## src/rtl/addsub_result_buffer_if.sv

```systemverilog
// Stream bundle between the add/sub result buffer and its producer/consumer.
// The slave side is the buffer; the master side drives capture inputs and out_ready.
interface addsub_result_buffer_if #(
  parameter int DATA_WIDTH = 4,
  parameter int DEPTH      = 4,
  parameter int CNT_WIDTH  = 8
);
  logic                     in_en;
  logic                     in_ctrl;
  logic [DATA_WIDTH:0]      in_data;
  logic                     out_valid;
  logic                     out_ready;
  logic [DATA_WIDTH:0]      out_data;
  logic                     out_op;
  logic                     out_flag;
  logic                     full;
  logic                     empty;
  logic [$clog2(DEPTH):0]   level;
  logic [CNT_WIDTH-1:0]     drop_cnt;

  modport master (
    output in_en, in_ctrl, in_data, out_ready,
    input  out_valid, out_data, out_op, out_flag, full, empty, level, drop_cnt
  );

  modport slave (
    input  in_en, in_ctrl, in_data, out_ready,
    output out_valid, out_data, out_op, out_flag, full, empty, level, drop_cnt
  );
endinterface

```

## src/rtl/addsub_result_buffer.sv

```systemverilog
// Captures the registered add/sub result one cycle after each enable, tags it with
// its op, and queues it in a show-ahead FIFO with a saturating overflow counter.
module addsub_result_buffer #(
  parameter int DATA_WIDTH = 4,
  parameter int DEPTH      = 4,
  parameter int CNT_WIDTH  = 8
) (
  input  logic                  clk,
  input  logic                  rst_n,
  addsub_result_buffer_if.slave bus
);
  localparam int AW = $clog2(DEPTH);
  localparam int LW = AW + 1;
  localparam int DW = DATA_WIDTH + 1;
  localparam logic [LW-1:0] FULL_LVL = LW'(DEPTH);

  typedef struct packed {
    logic          op;
    logic [DW-1:0] data;
  } entry_t;

  entry_t                mem [DEPTH];
  logic [AW-1:0]         wr_ptr, rd_ptr;
  logic [LW-1:0]         lvl;
  logic                  pend, pend_op;
  logic [CNT_WIDTH-1:0]  drops;

  logic is_full, is_empty, do_pop, do_push, drop;
  entry_t head;

  assign is_full  = (lvl == FULL_LVL);
  assign is_empty = (lvl == '0);
  assign do_pop   = !is_empty && bus.out_ready;
  // A pop on the same edge frees the slot, so a full FIFO still accepts.
  assign do_push  = pend && (!is_full || do_pop);
  assign drop     = pend && is_full && !do_pop;

  always_ff @(posedge clk or negedge rst_n) begin
    if (!rst_n) begin
      pend    <= 1'b0;
      pend_op <= 1'b0;
      wr_ptr  <= '0;
      rd_ptr  <= '0;
      lvl     <= '0;
      drops   <= '0;
    end else begin
      pend    <= bus.in_en;
      pend_op <= bus.in_ctrl;
      if (do_push) wr_ptr <= wr_ptr + 1'b1;
      if (do_pop)  rd_ptr <= rd_ptr + 1'b1;
      if (do_push && !do_pop)      lvl <= lvl + 1'b1;
      else if (!do_push && do_pop) lvl <= lvl - 1'b1;
      if (drop && drops != '1) drops <= drops + 1'b1;
    end
  end

  // Storage needs no reset; the head is masked to zero whenever the FIFO is empty.
  always_ff @(posedge clk) begin
    if (do_push) mem[wr_ptr] <= '{op: pend_op, data: bus.in_data};
  end

  assign head          = mem[rd_ptr];
  assign bus.out_valid = !is_empty;
  assign bus.out_data  = is_empty ? '0 : head.data;
  assign bus.out_op    = is_empty ? 1'b0 : head.op;
  assign bus.out_flag  = is_empty ? 1'b0 : head.data[DW-1];
  assign bus.full      = is_full;
  assign bus.empty     = is_empty;
  assign bus.level     = lvl;
  assign bus.drop_cnt  = drops;
endmodule

```

## src/flat_wrapper.sv

```systemverilog
// flat-port wrapper written by rule: the top's interface ports become plain ports
module addsub_result_buffer_flat 
#(
  parameter int DATA_WIDTH = 4,
  parameter int DEPTH      = 4,
  parameter int CNT_WIDTH  = 8
)
  (clk, rst_n, bus_in_en, bus_in_ctrl, bus_in_data, bus_out_ready, bus_out_valid, bus_out_data, bus_out_op, bus_out_flag, bus_full, bus_empty, bus_level, bus_drop_cnt);
  addsub_result_buffer_if #(.DATA_WIDTH(DATA_WIDTH), .DEPTH(DEPTH), .CNT_WIDTH(CNT_WIDTH)) bus_i ();
  input  logic clk;
  input  logic rst_n;
  input wire logic [$bits(bus_i.in_en)-1:0] bus_in_en;
  input wire logic [$bits(bus_i.in_ctrl)-1:0] bus_in_ctrl;
  input wire logic [$bits(bus_i.in_data)-1:0] bus_in_data;
  input wire logic [$bits(bus_i.out_ready)-1:0] bus_out_ready;
  output wire logic [$bits(bus_i.out_valid)-1:0] bus_out_valid;
  output wire logic [$bits(bus_i.out_data)-1:0] bus_out_data;
  output wire logic [$bits(bus_i.out_op)-1:0] bus_out_op;
  output wire logic [$bits(bus_i.out_flag)-1:0] bus_out_flag;
  output wire logic [$bits(bus_i.full)-1:0] bus_full;
  output wire logic [$bits(bus_i.empty)-1:0] bus_empty;
  output wire logic [$bits(bus_i.level)-1:0] bus_level;
  output wire logic [$bits(bus_i.drop_cnt)-1:0] bus_drop_cnt;
  assign bus_i.in_en = bus_in_en;
  assign bus_i.in_ctrl = bus_in_ctrl;
  assign bus_i.in_data = bus_in_data;
  assign bus_i.out_ready = bus_out_ready;
  assign bus_out_valid = bus_i.out_valid;
  assign bus_out_data = bus_i.out_data;
  assign bus_out_op = bus_i.out_op;
  assign bus_out_flag = bus_i.out_flag;
  assign bus_full = bus_i.full;
  assign bus_empty = bus_i.empty;
  assign bus_level = bus_i.level;
  assign bus_drop_cnt = bus_i.drop_cnt;
  addsub_result_buffer #(.DATA_WIDTH(DATA_WIDTH), .DEPTH(DEPTH), .CNT_WIDTH(CNT_WIDTH)) u_core (.clk(clk), .rst_n(rst_n), .bus(bus_i));
endmodule
```

## config.mk

```make
export PLATFORM = asap7
export DESIGN_NAME = addsub_result_buffer_flat
export DESIGN_NICKNAME = d
export VERILOG_FILES = /design/src/rtl/addsub_result_buffer_if.sv /design/src/rtl/addsub_result_buffer.sv /design/src/flat_wrapper.sv
export SDC_FILE = /design/constraint.sdc
export NUM_CORES = 1
export LEC_CHECK = 0
export BUFFER_PORTS_ARGS = -buffer_cell BUFx2_ASAP7_75t_R
export CAP_MARGIN = 30
export CORE_ASPECT_RATIO = 0.75
export CORE_UTILIZATION = 52
export CORNER = TC
export DETAILED_ROUTE_END_ITERATION = 6
export HOLD_SLACK_MARGIN = 6.0
export PLACE_DENSITY = 0.85
export SLEW_MARGIN = 10
export SYNTH_ARGS = -nofsm -noshare
export SYNTH_HDL_FRONTEND = slang
export SYNTH_SLANG_ARGS = --single-unit
```

## constraint.sdc

```tcl
# times in ps, capacitances in fF
create_clock -name clk -period 260 [get_ports clk]
set_clock_uncertainty 15 [all_clocks]
set_input_delay 52 -clock clk [delete_from_list [all_inputs] [get_ports clk]]
set_output_delay 52 -clock clk [all_outputs]
set_load 1 [all_outputs]
```

==> flow_metrics.env, run 1 <==
export IMPL_rsz0062_at_grt="true"
export IMPL_clk_pin_slew_ps=39
export IMPL_synth_warnings=1
export IMPL_fmax_mhz=3030
export IMPL_power_density_nw_per_um2=25400
export IMPL_post_dp_cell_area_um2=36.6
export IMPL_antenna_left=0
export IMPL_core_um2=58.1
export IMPL_fin_area_um2=41.4
export IMPL_r2r_end="u_core.wr_ptr[1]"
export IMPL_pwr_share_comb_pct=56.8
export IMPL_maxCapViolations=0
export IMPL_grt_pass1_wl_um=1060
export IMPL_syn_avg_cell_area_um2=0.133
export IMPL_area_delta_synth_final_pct=29.8
export IMPL_cts_root_buffer="BUFx2"
export IMPL_drc=0
export IMPL_grt_remaining_overflow=0
export IMPL_worstSetupEndpointType="primary output"
export IMPL_crit_type="reg -> out"
export IMPL_die_h_um=8.78
export IMPL_dr_total_vias=2582
export IMPL_path_buf_inv=2
export IMPL_hpwl_um=450
export IMPL_htree_levels=2
export IMPL_wl_m2_um=235
export IMPL_rows=24
export IMPL_cpPeakStageDelay_ps=66
export IMPL_wire_per_inst_um=1.88
export IMPL_final_max_slew_viol_count=0
export IMPL_drt_total_wl_um=699
export IMPL_violations="setup timing"
export IMPL_max_slew_margin_pct=75.4
export IMPL_cts_tree="done"
export IMPL_pwr_share_clk_pct=8.8
export IMPL_layout_nets=332
export IMPL_synthCells=240
export IMPL_yosys_cell_types_count=33
export IMPL_grt_use_total_pct=8.44
export IMPL_gp_congestion=0.561
export IMPL_syn_area_um2=31.9
export IMPL_seq_power_share_pct=34.4
export IMPL_setup_worst_path_start="u_core.rd_ptr[0]"
export IMPL_die_area_um2=97.0
export IMPL_netlist_area_leader_share_pct=21.9
export IMPL_wl_m3_um=337
export IMPL_p_sw_share_pct=35.3
export IMPL_route_m4_wl_um=99
export IMPL_yosysSeqAreaShare_pct=42.2
export IMPL_via_per_inst=6.96
export IMPL_crit_cells=5
export IMPL_port_buffers=30
export IMPL_clock_latency_ps=56
export IMPL_setup_violations=46
export IMPL_path_cells="BUFx10, NAND2x1, OA211x2, OA21x2, BUFx2"
export IMPL_ff2ff_setup_slack_ps=-20
export IMPL_cp_endpoint="bus_out_op"
export IMPL_yosysTopAreaCell="DFFHQNx1"
export IMPL_fill_cells=242
export IMPL_cts_buffer_depth=2
export IMPL_synth_area_leaders="DFFHQNx1, DFFASRHQNx1, OA21x2, OR4x1, INVx1"
export IMPL_hold_viol_final=0
export IMPL_crit_path_start_kind="register"
export IMPL_io_pins=31
export IMPL_die_w_um=11.0
export IMPL_worst_pin_slew_ps=78.7
export IMPL_power_switching_mw=0.372
export IMPL_post_route_min_period_ps=330
export IMPL_grt_max_degree=37
export IMPL_cts_sinks=41
export IMPL_first_iter_violations=72
export IMPL_start_util_pct=54.9
export IMPL_cp_max_fo=26
export IMPL_leakagePower_nw=35.6
export IMPL_numCtsBuffers=5
export IMPL_reg2regPathDepth=6
export IMPL_ys_ff_latch=41
export IMPL_min_delay_path_class="in -> reg"
export IMPL_drive_gt1_share_pct=47.1
export IMPL_finalCritPeriodShare_pct=127
export IMPL_timing_rr_start="u_core.bus.level[2]"
export IMPL_status="complete, but fails checks"
export IMPL_cp_arrival_ps=263
export IMPL_fin_total_pwr_mw=1.05
export IMPL_grt_pass1_vias=2233
export IMPL_fin_ws_ps=-69.5
export IMPL_critPathTopFamily="flip-flops"
export IMPL_cp_required_ps=193
export IMPL_ir_drop_mv=7.01
export IMPL_intPower_mw=0.680
export IMPL_slowest_stage="DFFASRHQNx1"
export IMPL_antenna_cells=0
export IMPL_first_pass_iters=4
==> kinds of logic (layout without fill, tap and decap cells) <==
family	count (synthesis)	after routing	synth area share, %
AND/OR/NAND/NOR	76	77	23.7
AO/OA/AOI/OAI	57	57	19.3
flip-flops	41	41	42.2
XOR/XNOR	6	6	3.06
other	1	17	0.137
buffers and inverters	59	125	11.6
==> synthesized netlist by cell type (all sizes together) <==
library cell	number
INV	43
OA21	34
OR4	30
DFFHQN	24
DFFASRHQN	17
BUF	16
NAND2	16
OA211	13
OR3	7
AND3	6
NOR2	5
XNOR2	5
NOR3	4
OAI21	4
AO21	3
AND4	2
OR2	2
OR5	2
AND2	1
AOI211	1
AOI21	1
AOI22	1
NAND3	1
TIEHI	1
XOR2	1
==> state kept, by name, summed over array words and instances (netlist names) <==
| signal | count |
|---|---|
| u_core.pend_op | 1 |
| u_core.bus.level | 3 |
| u_core.mem | 24 |
| u_core.pend | 1 |
| u_core.wr_ptr | 2 |
| u_core.rd_ptr | 2 |
| u_core.bus.drop_cnt | 8 |
==> final cells by class <==
type | count | area [um2] | share of cell area [%]
flip-flops and latches | 41 | 13.4 | 32.5
inverters | 43 | 2.16 | 5.21
repair buffers | 74 | 7.25 | 17.5
clock buffers | 8 | 0.627 | 1.52
well taps | 48 | 1.40 | 3.38
multi-input cells | 140 | 15.8 | 38.1
tie cells | 17 | 0.744 | 1.80
==> power groups by stage <==
stage | Clock, mW | Combinational [mW] | Sequential [mW]
2_1_floorplan | 0 | 0.393 | 0.365
6_report | 0.0927 | 0.597 | 0.362
4_1_cts | 0.0923 | 0.571 | 0.361
3_3_place_gp | 0 | 0.490 | 0.371
5_1_grt | 0.0981 | 0.619 | 0.366
3_5_place_dp | 0 | 0.495 | 0.372
==> tightest hold or removal path, cell delays in order <==
cell,delay [ps]
BUFx2,15
BUFx2,17
BUFx2,17
==> metal layers <==
layer | share of wire, % | track usage (%) | vias up
M1 | - | - | 962
M2 | 34 | 20.3 | 1355
M3 | 48 | 15.5 | 230
M4 | 14 | 2.57 | 35
M5 | 3.9 | 2.97 | 0
M6 | 0 | 0 | 0
M7 | 0 | 0 | -
==> placed cells by master (no fill, tap or decap), types with 2 or more instances in the layout <==
master,n
OR5x1,2
INVx8,2
AO21x1,3
NAND2x1,15
DFFHQNx1,24
OR3x1,7
BUFx3,26
DFFASRHQNx1,17
OR2x2,2
OA21x2,34
NOR3x2,4
NAND3x2,2
INVx1,38
OR4x1,29
OAI21x1,4
NOR2x1,4
AND3x1,6
INVx2,2
BUFx2,36
XNOR2x2,4
BUFx4f,3
BUFx6f,14
TIEHIx1,17
OA211x2,13
==> per-stage QoR <==
stage,util (%),worst slack (ps),setup TNS (ps),hold WS [ps],cells
final,71.2,-69.5,-816,8.76,371
after global routing,71.2,-74.3,-1007,6.62,371
after CTS,69.6,-57.7,-505,9.63,363
after detailed placement,63.1,-16.2,-309,42.5,338
after global placement,63.1,-15.3,-266,42.5,338
after floorplan,-,1.24,0,15.8,256
==> worst min path at each step <==
stage	start	depth (start not counted)	slack (ps)	to
2_1_floorplan	rst_n	0	16	u_core.bus.drop_cnt[0]
3_3_place_gp	bus_in_ctrl	1	43	u_core.pend_op
3_5_place_dp	bus_in_ctrl	1	42	u_core.pend_op
4_1_cts	bus_in_en	3	10	u_core.pend
5_1_grt	bus_in_en	3	7	u_core.pend
6_report	bus_in_en	3	9	u_core.pend
==> what timing repair did <==
item                                   4_1_cts  5_1_grt
gates resized for setup                     34       11
cloned                                       3        3
setup buffers                                9        6
endpoints found under the hold margin       19        0
hold buffers                                 6        0
pin swaps                                   14       31
setup endpoints to repair                   44       51
No activity file was read; power rests on OpenSTA's default activity.
==> run 2, diff against run 1 <==
- SETUP_SLACK_MARGIN: unset -> 2.0
==> flow_metrics.env, run 2 (synthesized netlist as in run 1, its figures left out) <==
export IMPL_antenna_left=0
export IMPL_power_density_nw_per_um2=25900
export IMPL_crit_path_start_kind="register"
export IMPL_wire_per_inst_um=1.93
export IMPL_dr_total_vias=2582
export IMPL_route_m4_wl_um=91
export IMPL_grt_use_total_pct=9.17
export IMPL_hold_viol_final=0
export IMPL_cp_max_fo=26
export IMPL_fin_ws_ps=-62.9
export IMPL_worst_pin_slew_ps=73.7
export IMPL_whs_path_depth=3
export IMPL_min_delay_path_class="in -> reg"
export IMPL_hold_slack_ps=11.7
export IMPL_most_common_layout_cells="INVx1, OA21x2, BUFx2"
export IMPL_numCtsBuffers=5
export IMPL_worstSetupEndpointType="primary output"
export IMPL_status="complete, but fails checks"
export IMPL_fin_total_pwr_mw=1.09
export IMPL_finalNonFillerCells=377
export IMPL_wl_m2_um=264
export IMPL_fmax_mhz=3100
export IMPL_grt_pass1_vias=2404
export IMPL_rows=24
export IMPL_largest_reg_flops=24
export IMPL_die_area_um2=97.0
export IMPL_drc=0
export IMPL_clock_latency_ps=56
export IMPL_cp_required_ps=193
export IMPL_ir_drop_mv=9.25
export IMPL_placedCellCount=337
export IMPL_final_max_slew_viol_count=0
export IMPL_hpwl_um=450
export IMPL_first_pass_iters=4
export IMPL_tns_ps=-978
export IMPL_core_um2=58.1
export IMPL_cts_root_buffer="BUFx2"
export IMPL_cts_tree="done"
export IMPL_die_w_um=11.0
export IMPL_first_iter_violations=82
export IMPL_leakagePower_nw=37.0
export IMPL_finalCritPeriodShare_pct=124
export IMPL_post_route_min_period_ps=323
export IMPL_port_buffers=30
export IMPL_reg2regPathDepth=8
export IMPL_max_slew_margin_pct=77.0
export IMPL_wl_m3_um=342
export IMPL_grt_pass1_wl_um=1140
export IMPL_clk_pin_slew_ps=41
export IMPL_io_pins=31
export IMPL_final_common_cell="INVx1"
export IMPL_via_per_inst=6.85
export IMPL_setup_violations=47
export IMPL_maxCapViolations=0
export IMPL_die_h_um=8.78
export IMPL_grt_max_degree=37
export IMPL_ff2ff_setup_slack_ps=-41
export IMPL_grt_remaining_overflow=0
export IMPL_violations="setup timing"
export IMPL_rsz0062_at_grt="true"
export IMPL_fill_cells=254
export IMPL_drive_gt1_share_pct=48.0
export IMPL_antenna_cells=0
export IMPL_cts_sinks=41
export IMPL_drt_total_wl_um=726
export IMPL_post_route_util_pct=72.8
export IMPL_gp_congestion=0.574
export IMPL_area_delta_synth_final_pct=32.6
export IMPL_start_util_pct=54.9
export IMPL_crit_type="reg -> out"
export IMPL_htree_levels=2
export IMPL_layout_nets=338
export IMPL_cp_arrival_ps=256
export IMPL_cts_buffer_depth=2
export IMPL_regMostFlops="u_core.mem"
-- run 2: final timing paths --
kind,start,to
max,u_core.rd_ptr[0],bus_out_data[3]
min reg2reg,u_core.mem[1][4],u_core.mem[1][4]
min in group asynchronous,rst_n,u_core.bus.drop_cnt[0]
max reg2reg,u_core.bus.level[1],u_core.bus.drop_cnt[3]
max in group asynchronous,rst_n,u_core.pend
min,bus_in_en,u_core.pend
-- run 2: layout make-up --
| class | count | area [um2] | area share (%) |
|---|---|---|---|
| Sequential cell | 41 | 13.4 | 31.8 |
| Tap cell | 48 | 1.40 | 3.31 |
| Timing Repair Buffer | 80 | 8.09 | 19.1 |
| Tie cell | 17 | 0.744 | 1.76 |
| Inverter | 43 | 2.16 | 5.10 |
| Multi-Input combinational cell | 140 | 15.8 | 37.3 |
| Clock inverter | 2 | 0.117 | 0.276 |
| Clock buffer | 6 | 0.569 | 1.34 |
-- run 2: timing repair --
action                     CTS  global route
setup buffers               15            11
hold endpoints to repair    19             1
hold buffers                 6             1
setup endpoints to repair   46            50
resized for setup           42            16
pin swaps                   36            10
gates cloned                 3             1
-- run 2: power by group --
part           leakage (nW)  internal [mW]  switching (mW)
sequential             8.52          0.313          0.0478
clock                 0.750         0.0380          0.0637
combinational          27.8          0.361           0.271
-- run 2: layer usage --
metal	track usage, %	vias up	share of wire [%]
M2	22.2	1345	36
M6	0	0	0
M3	17.5	237	47
M5	2.89	0	3.9
M7	0	-	0
M4	2.12	28	13
M1	-	972	-
-- run 2: worst max-delay path, cell delays in order (launching register included) --
cell,delay [ps]
DFFASRHQNx1,67
BUFx10,33
NAND2x1,14
OA211x2,37
OA21x2,24
BUFx2,19
-- run 2: stage by stage --
step / setup WS, ps / instance area (um2)
3_3_place_gp: -15.2 / 36.5
4_1_cts: -57.2 / 41.5
5_1_grt: -70.3 / 42.3
2_1_floorplan: 1.32 / 32.6
6_report: -62.9 / 42.3
3_5_place_dp: -19.9 / 36.5
==> run 3, diff against run 2 <==
- CORE_UTILIZATION: 52 -> 30
- PLACE_DENSITY: 0.85 -> 0.57
- clock period: 260 -> 330 ps (I/O delays scaled with it)
==> flow_metrics.env, run 3 (synthesized netlist as in run 1, its figures left out) <==
export IMPL_grt_max_degree=37
export IMPL_clk_pin_slew_ps=24
export IMPL_worstSetupEndpointType="primary output"
export IMPL_power_switching_mw=0.262
export IMPL_cp_max_fo=26
export IMPL_drt_total_wl_um=615
export IMPL_numCtsBuffers=5
export IMPL_cts_buffer_depth=2
export IMPL_grt_remaining_overflow=0
export IMPL_via_per_inst=6.42
export IMPL_first_iter_violations=48
export IMPL_fin_area_um2=37.0
export IMPL_die_h_um=10.9
export IMPL_seq_power_share_pct=38.9
export IMPL_pwr_share_clk_pct=11.4
export IMPL_start_util_pct=31.2
export IMPL_route_m4_wl_um=45
export IMPL_multi_input_area_um2=14.8
export IMPL_min_from="bus_in_ctrl"
export IMPL_cts_tree="done"
export IMPL_core_um2=102
export IMPL_first_pass_iters=3
export IMPL_cts_root_buffer="BUFx4"
export IMPL_leakagePower_nw=27.4
export IMPL_htree_levels=2
export IMPL_drc=0
export IMPL_final_max_slew_viol_count=0
export IMPL_p_sw_share_pct=34.9
export IMPL_crit_type="reg -> out"
export IMPL_fill_cells=525
export IMPL_die_w_um=13.9
export IMPL_wl_m3_um=264
export IMPL_postCtsSetupBuffers=0
export IMPL_setup_violations=0
export IMPL_port_buffers=30
export IMPL_final_common_cell="INVx1"
export IMPL_cp_required_ps=249
export IMPL_cpPeakStageDelay_ps=61
export IMPL_antenna_left=0
export IMPL_post_dp_cell_area_um2=35.8
export IMPL_seq_area_um2=13.4
export IMPL_slowest_stage="DFFASRHQNx1"
export IMPL_antenna_cells=0
export IMPL_grt_use_total_pct=5.10
export IMPL_finalCritPeriodShare_pct=98.6
export IMPL_hold_viol_final=0
export IMPL_ir_drop_mv=3.07
export IMPL_wire_per_inst_um=1.74
export IMPL_clock_latency_ps=56
export IMPL_layout_nets=298
export IMPL_area_delta_synth_final_pct=16.2
export IMPL_cp_arrival_ps=244
export IMPL_grt_pass1_vias=2056
export IMPL_largest_reg_flops=24
export IMPL_setup_worst_path_start="u_core.rd_ptr[0]"
export IMPL_dr_total_vias=2265
export IMPL_fmax_mhz=3070
export IMPL_path_cells="BUFx10, NAND2x1, OA211x2, OA21x2, BUFx2"
export IMPL_worst_pin_slew_ps=104
export IMPL_io_pins=31
export IMPL_max_slew_margin_pct=67.5
export IMPL_finalNonFillerCells=353
export IMPL_drive_gt1_share_pct=38.1
export IMPL_post_route_min_period_ps=325
export IMPL_wl_m2_um=277
export IMPL_die_area_um2=152
export IMPL_status="finished, final reports clean"
export IMPL_placedCellCount=342
export IMPL_hpwl_um=447
export IMPL_cts_sinks=41
export IMPL_tns_ps=0
export IMPL_gp_congestion=0.521
export IMPL_min_delay_path_class="in -> reg"
export IMPL_rsz0062_at_grt="true"
export IMPL_most_common_layout_cells="INVx1, OA21x2, BUFx2"
export IMPL_crit_path_start_kind="register"
export IMPL_intPower_mw=0.488
export IMPL_fin_ws_ps=4.67
export IMPL_pwr_share_comb_pct=49.7
export IMPL_timing_rr_start="u_core.bus.level[0]"
export IMPL_grt_pass1_wl_um=1000
export IMPL_maxCapViolations=0
export IMPL_rows=32
export IMPL_power_density_nw_per_um2=20200
export IMPL_regMostFlops="u_core.mem"
export IMPL_post_place_ws_ps=43.2
[run 3: cell types whose count changed in the layout (fill, tap and decap cells not counted), sizes merged]
cell,delta
BUF,-38
INV,-1
NAND3,-1
[run 3: path summary, 6_finish.rpt]
path	to	slack [ps]	cells past startpoint
hold reg to reg	u_core.bus.drop_cnt[3]	47	1
max in group asynchronous	u_core.bus.drop_cnt[0]	262	2
setup reg to reg	u_core.bus.drop_cnt[2]	32	5
min in group asynchronous	u_core.bus.drop_cnt[6]	15	2
hold / removal	u_core.pend_op	11	2
setup / recovery	bus_out_op	5	5
[run 3: cell type report]
type	instances	area share (%)
flip-flops and latches	41	36.3
clock buffers	7	1.89
multi-input cells	139	40.0
clock inverters	1	0.197
well taps	64	5.04
repair buffers	41	8.85
inverters	43	5.71
tie cells	17	2.01
[run 3: per-layer routing]
layer	vias to the layer above	part of all wire, %	track usage, %
M5	0	4.4	2.08
M7	-	0	0
M3	120	43	8.49
M2	1223	45	13.1
M1	895	-	-
M6	0	0	0
M4	27	7.3	1.51
[run 3: power groups by stage]
stage | clock, mW | sequential [mW] | combinational (mW)
6_report | 0.0854 | 0.291 | 0.373
5_1_grt | 0.0913 | 0.296 | 0.394
4_1_cts | 0.0872 | 0.291 | 0.374
3_5_place_dp | 0 | 0.296 | 0.368
3_3_place_gp | 0 | 0.296 | 0.366
2_1_floorplan | 0 | 0.289 | 0.306
[run 3: metrics by stage]
| stage | utilization [%] | hold slack, ps | total power, mW |
|---|---|---|---|
| floorplan | - | 29.8 | 0.595 |
| global placement | 35.0 | 46.4 | 0.662 |
| detailed placement | 35.0 | 47.1 | 0.664 |
| CTS | 36.2 | 9.43 | 0.753 |
| global route | 36.3 | 8.16 | 0.780 |
| finish | 36.3 | 10.6 | 0.750 |
[run 3: worst max-delay path, delay by kind of cell, from the launching register on]
kind                   cells  cell delay, ps
buffers and inverters      2              51
AOI/OAI and AO/OA          2              60
DFF                        1              61
and+or+nand+nor            1              11
[run 3: repair_timing]
action | in CTS | in global routing
gates resized for setup | 4 | 1
endpoints found under the setup margin | 7 | 7
hold endpoints to repair | 19 | 0
hold buffers | 3 | 0
